$ cat src/rtl/vote_persist_filter.sv
// vote_persist_filter
// Persistence filter for the 3-of-4 voter output. The filtered value only
// changes once the vote has held a new level for HOLD consecutive qualified
// samples. The block also produces one-cycle rise/fall pulses, a latched
// alarm with acknowledge, and a saturating count of filtered rising events.
module vote_persist_filter #(
  parameter int HOLD  = 4,
  parameter int CNT_W = 8
) (
  input  logic             clk,
  input  logic             rst,
  input  logic             vote,
  input  logic             sample_en,
  input  logic             ack,
  output logic             filt,
  output logic             rise,
  output logic             fall,
  output logic             alarm,
  output logic [CNT_W-1:0] trips
);

  localparam int RUN_W = $clog2(HOLD + 1);
  localparam logic [RUN_W-1:0] RUN_LAST = RUN_W'(HOLD - 1);
  localparam logic [RUN_W-1:0] RUN_ONE  = RUN_W'(1);
  localparam logic [CNT_W-1:0] TRIPS_MAX = {CNT_W{1'b1}};

  typedef enum logic [1:0] {
    LO      = 2'd0,
    QUAL_HI = 2'd1,
    HI      = 2'd2,
    QUAL_LO = 2'd3
  } state_t;

  state_t           state;
  state_t           state_next;
  logic [RUN_W-1:0] run;
  logic [RUN_W-1:0] run_next;

  logic             filt_next;
  logic             rise_next;
  logic             fall_next;
  logic             alarm_next;
  logic [CNT_W-1:0] trips_next;

  // State and qualification-run register; reset aborts any run in progress.
  always_ff @(posedge clk) begin
    if (rst) begin
      state <= LO;
      run   <= '0;
    end else begin
      state <= state_next;
      run   <= run_next;
    end
  end

  // Next-state logic: only qualified samples move the FSM, so a disabled edge leaves a run intact.
  always_comb begin
    state_next = state;
    run_next   = run;
    if (sample_en) begin
      unique case (state)
        LO: begin
          if (vote) begin
            state_next = QUAL_HI;
            run_next   = RUN_ONE;
          end
        end
        QUAL_HI: begin
          if (!vote) begin
            state_next = LO;
            run_next   = '0;
          end else if (run == RUN_LAST) begin
            state_next = HI;
            run_next   = '0;
          end else begin
            run_next = run + RUN_ONE;
          end
        end
        HI: begin
          if (!vote) begin
            state_next = QUAL_LO;
            run_next   = RUN_ONE;
          end
        end
        QUAL_LO: begin
          if (vote) begin
            state_next = HI;
            run_next   = '0;
          end else if (run == RUN_LAST) begin
            state_next = LO;
            run_next   = '0;
          end else begin
            run_next = run + RUN_ONE;
          end
        end
        default: begin
          state_next = LO;
          run_next   = '0;
        end
      endcase
    end
  end

  // Output logic: completion of a run pulses rise/fall and updates filt, alarm and trips together.
  always_comb begin
    rise_next  = sample_en && (state == QUAL_HI) && vote && (run == RUN_LAST);
    fall_next  = sample_en && (state == QUAL_LO) && !vote && (run == RUN_LAST);
    filt_next  = filt;
    alarm_next = alarm;
    trips_next = trips;
    if (rise_next) begin
      filt_next  = 1'b1;
      alarm_next = 1'b1;
      if (trips != TRIPS_MAX) begin
        trips_next = trips + CNT_W'(1);
      end
    end else if (fall_next) begin
      filt_next = 1'b0;
    end
    if (sample_en && ack && !rise_next) begin
      alarm_next = 1'b0;
    end
  end

  // Output registers; everything user-visible is registered and cleared by reset.
  always_ff @(posedge clk) begin
    if (rst) begin
      filt  <= 1'b0;
      rise  <= 1'b0;
      fall  <= 1'b0;
      alarm <= 1'b0;
      trips <= '0;
    end else begin
      filt  <= filt_next;
      rise  <= rise_next;
      fall  <= fall_next;
      alarm <= alarm_next;
      trips <= trips_next;
    end
  end

endmodule

$ cat config.mk
export PLATFORM = asap7
export DESIGN_NAME = vote_persist_filter
export DESIGN_NICKNAME = d
export VERILOG_FILES = /design/src/rtl/vote_persist_filter.sv
export SDC_FILE = /design/constraint.sdc
export NUM_CORES = 1
export LEC_CHECK = 0
export ABC_CLOCK_PERIOD_IN_PS = 680
export BUFFER_PORTS_ARGS = -buffer_cell BUFx2_ASAP7_75t_R
export CAP_MARGIN = 20
export CORE_UTILIZATION = 46
export CORNER = TC
export CTS_CLUSTER_DIAMETER = 20
export DETAILED_ROUTE_END_ITERATION = 16
export GPL_TIMING_DRIVEN = 0
export PLACE_DENSITY_LB_ADDON = 0.25
export SETUP_SLACK_MARGIN = 10.0
export SYNTH_ARGS = -nofsm -noshare
export SYNTH_HDL_FRONTEND = slang
export SYNTH_SLANG_ARGS = --single-unit
$ cat constraint.sdc
# times in ps, capacitances in fF
create_clock -name clk -period 680 [get_ports clk]
set_input_delay 68 -clock clk [delete_from_list [all_inputs] [get_ports clk]]
set_output_delay 68 -clock clk [all_outputs]
set_load 2 [all_outputs]
==> results.yml <==
clock_tree:
  clock_sinks: 17
  cts_buffer_depth: 2
  ctsHtreeMaxLevel: 1
  holdBufCountCts: 0
  clockRootBuffer: "BUFx2"
  cts_made_buffers: 3
  cts_setup_buffers: 0
  cts_resized: 0
  clk_pin_slew_ps: 31
  cts_tree: "done"
  clk_latency_ps: 45
timing:
  slew_viol_final: 0
  timing.final.crit_period_ps: 244.3
  fmax_mhz: 4094
  worst_slew_pin_slew_ps: 58.08
  fin_crit_sh: 0.3592
  finalSetupTns_ps: 0
  hold_viol: 0
  rsz0062_at_grt: "no"
  skew_ps: 3.439
  max_slew_margin: 0.8185
  setup_violations: 0
logic_synthesis:
  synth_area_um2: 13.18
  yosysWarnings: 1
  synth-seq-area-share: 0.3761
  syn-num-nets: 111
  async_reset_ff_frac: 0
  synth.ff_latch_count: 17
  avgSynthCellArea_um2: 0.1243
  synth.distinct_cells: 24
  postSynthCellCount: 106
  synth-main-ff-cell: "DFFHQNx1"
drt:
  wl_m4_um: 15
  drc: 0
  viasPerCell: 5.975
  m3_length_um: 99
  finalWirelength_um: 212
  detail_route.iter0.violations: 39
  drt_pass1_iterations: 2
  wl_per_cell_um: 1.309
  wirelength_m2_um: 81
  final_antenna_net_count: 0
  num_vias: 968
final_layout:
  layout_common_cells: "INVx1, BUFx2, DFFHQNx1"
  final_net_count: 130
  drive_above_1_share: 0.3629
  area_growth_syn_to_layout_pct: 18.37
  diodes: 0
  finalInstanceArea_um2: 15.60
pwr:
  p_clk_frac: 0.315
  p_leak_uw: 0.01438
  pwr-share-comb: 0.069
  seq_power_share: 0.615
  internal_power_uw: 37.12
  pwr_density_cell_mw_per_mm2: 3136
  ir_drop_mv: 1.466
  power.switching_uw: 11.80
  swShare: 0.2412
status:
  status: "finished clean"
grt:
  grt_first_pass_wirelength_um: 350
  grt_pass1_vias: 889
  grt_max_degree: 11
  grt-ovfl-total: 0
  gr-usage-all-layers: 0.05164
floorplan:
  die_x_um: 7.352
  rows: 19
  core_area_um2: 27.15
  start_util: 0.4855
  boundaryPins: 17
  dieArea_um2: 54.05
  die_h_um: 7.352
placement:
  gp_congestion: 0.4620
  place_area_um2: 15.31
  dp_hpwl_um: 167.1
  numPortBuffers: 14
flow_run:
  drv_cap: 0
critical_path:
  startpoint_type: "register"
  critical_path.max_fanout: 7
  crit_type: "register to primary output"
  crit_required_ps: 612
  arrival_ps: 176
  critPathCaptureType: "primary output"
worst_hold_path:
  hold_class: "input port to register"
final timing paths:
| check | slack (ps) | from | to | depth (start not counted) |
|---|---|---|---|---|
| worst min register to register | 62 | run[2]$_SDFFE_PP0P_ | run[2]$_SDFFE_PP0P_ | 1 |
| worst max register to register | 438 | state[0]$_SDFFE_PP0P_ | trips[2]$_SDFFE_PP0P_ | 4 |
| worst max-delay path | 436 | trips[0]$_SDFFE_PP0P_ | trips[0] | 2 |
| worst min-delay path | 32 | rst | trips[7]$_SDFFE_PP0P_ | 2 |
synthesized netlist by cell type, drive strengths merged, types with 4 or more instances:
cell	number	share of area
NOR2	6	0.040
AND3	7	0.048
OAI21	4	0.035
OR3	5	0.033
AO21	4	0.027
OA21	7	0.054
OR2	4	0.027
OR4	5	0.041
INV	20	0.066
BUF	5	0.044
DFFHQN	17	0.38
power by group through the flow:
stage,Sequential [µW],Combinational (µW),Clock (µW)
final,30.1,3.39,15.4
after global routing,30.1,3.52,16.4
after CTS,30.1,3.38,15.4
after detailed placement,31.4,3.37,0
after global placement,31.4,3.35,0
after floorplan,31.4,2.77,0
per-stage QoR:
stage	setup slack [ps]	total power, µW	hold WS [ps]	utilization	instances
after floorplan	451.9	34.15	58.14	-	106
after global placement	442.0	34.75	62.38	0.5639	158
after detailed placement	440.5	34.78	62.15	0.5639	158
after CTS	435.1	48.91	32.66	0.5747	162
after global routing	429.2	50.08	30.25	0.5747	162
final	435.7	48.93	32.45	0.5747	162
flip-flops by register name (all words and copies together) (netlist names):
signal,flops
run,3
trips,8
alarm,1
filt,1
fall,1
rise,1
state,2
critical path: stages, from the launching register on:
cell and delay [ps]:
DFFHQNx1 75, INVx1 29, BUFx2 28
cell type report:
| class | count | area (µm²) |
|---|---|---|
| inverter | 20 | 0.8748 |
| fill | 154 | 11.55 |
| tap | 38 | 1.108 |
| multi-input combinational | 64 | 6.765 |
| clock buffer | 4 | 0.2916 |
| buffer | 5 | 0.5832 |
| sequential | 17 | 4.957 |
| timing repair buffer | 14 | 1.021 |
kinds of logic (layout without fill, tap and decap cells):
logic type	count (synthesis)	in the layout	share of synthesized area
flip-flops	17	17	0.3761
buffers and inverters	25	43	0.1106
AO/OA/AOI/OAI	23	23	0.2113
AND/OR/NAND/NOR	40	40	0.2898
XOR/XNOR	1	1	0.01217
routing by layer:
metal | GRT usage | share of wire | up-vias
M1 | - | - | 400
M2 | 0.1036 | 0.38 | 507
M3 | 0.09798 | 0.47 | 44
M4 | 0.02174 | 0.071 | 17
M5 | 0.03128 | 0.075 | 0
M6 | 0 | 0 | 0
M7 | 0 | 0 | -
No activity file was read; power rests on OpenSTA's default activity.
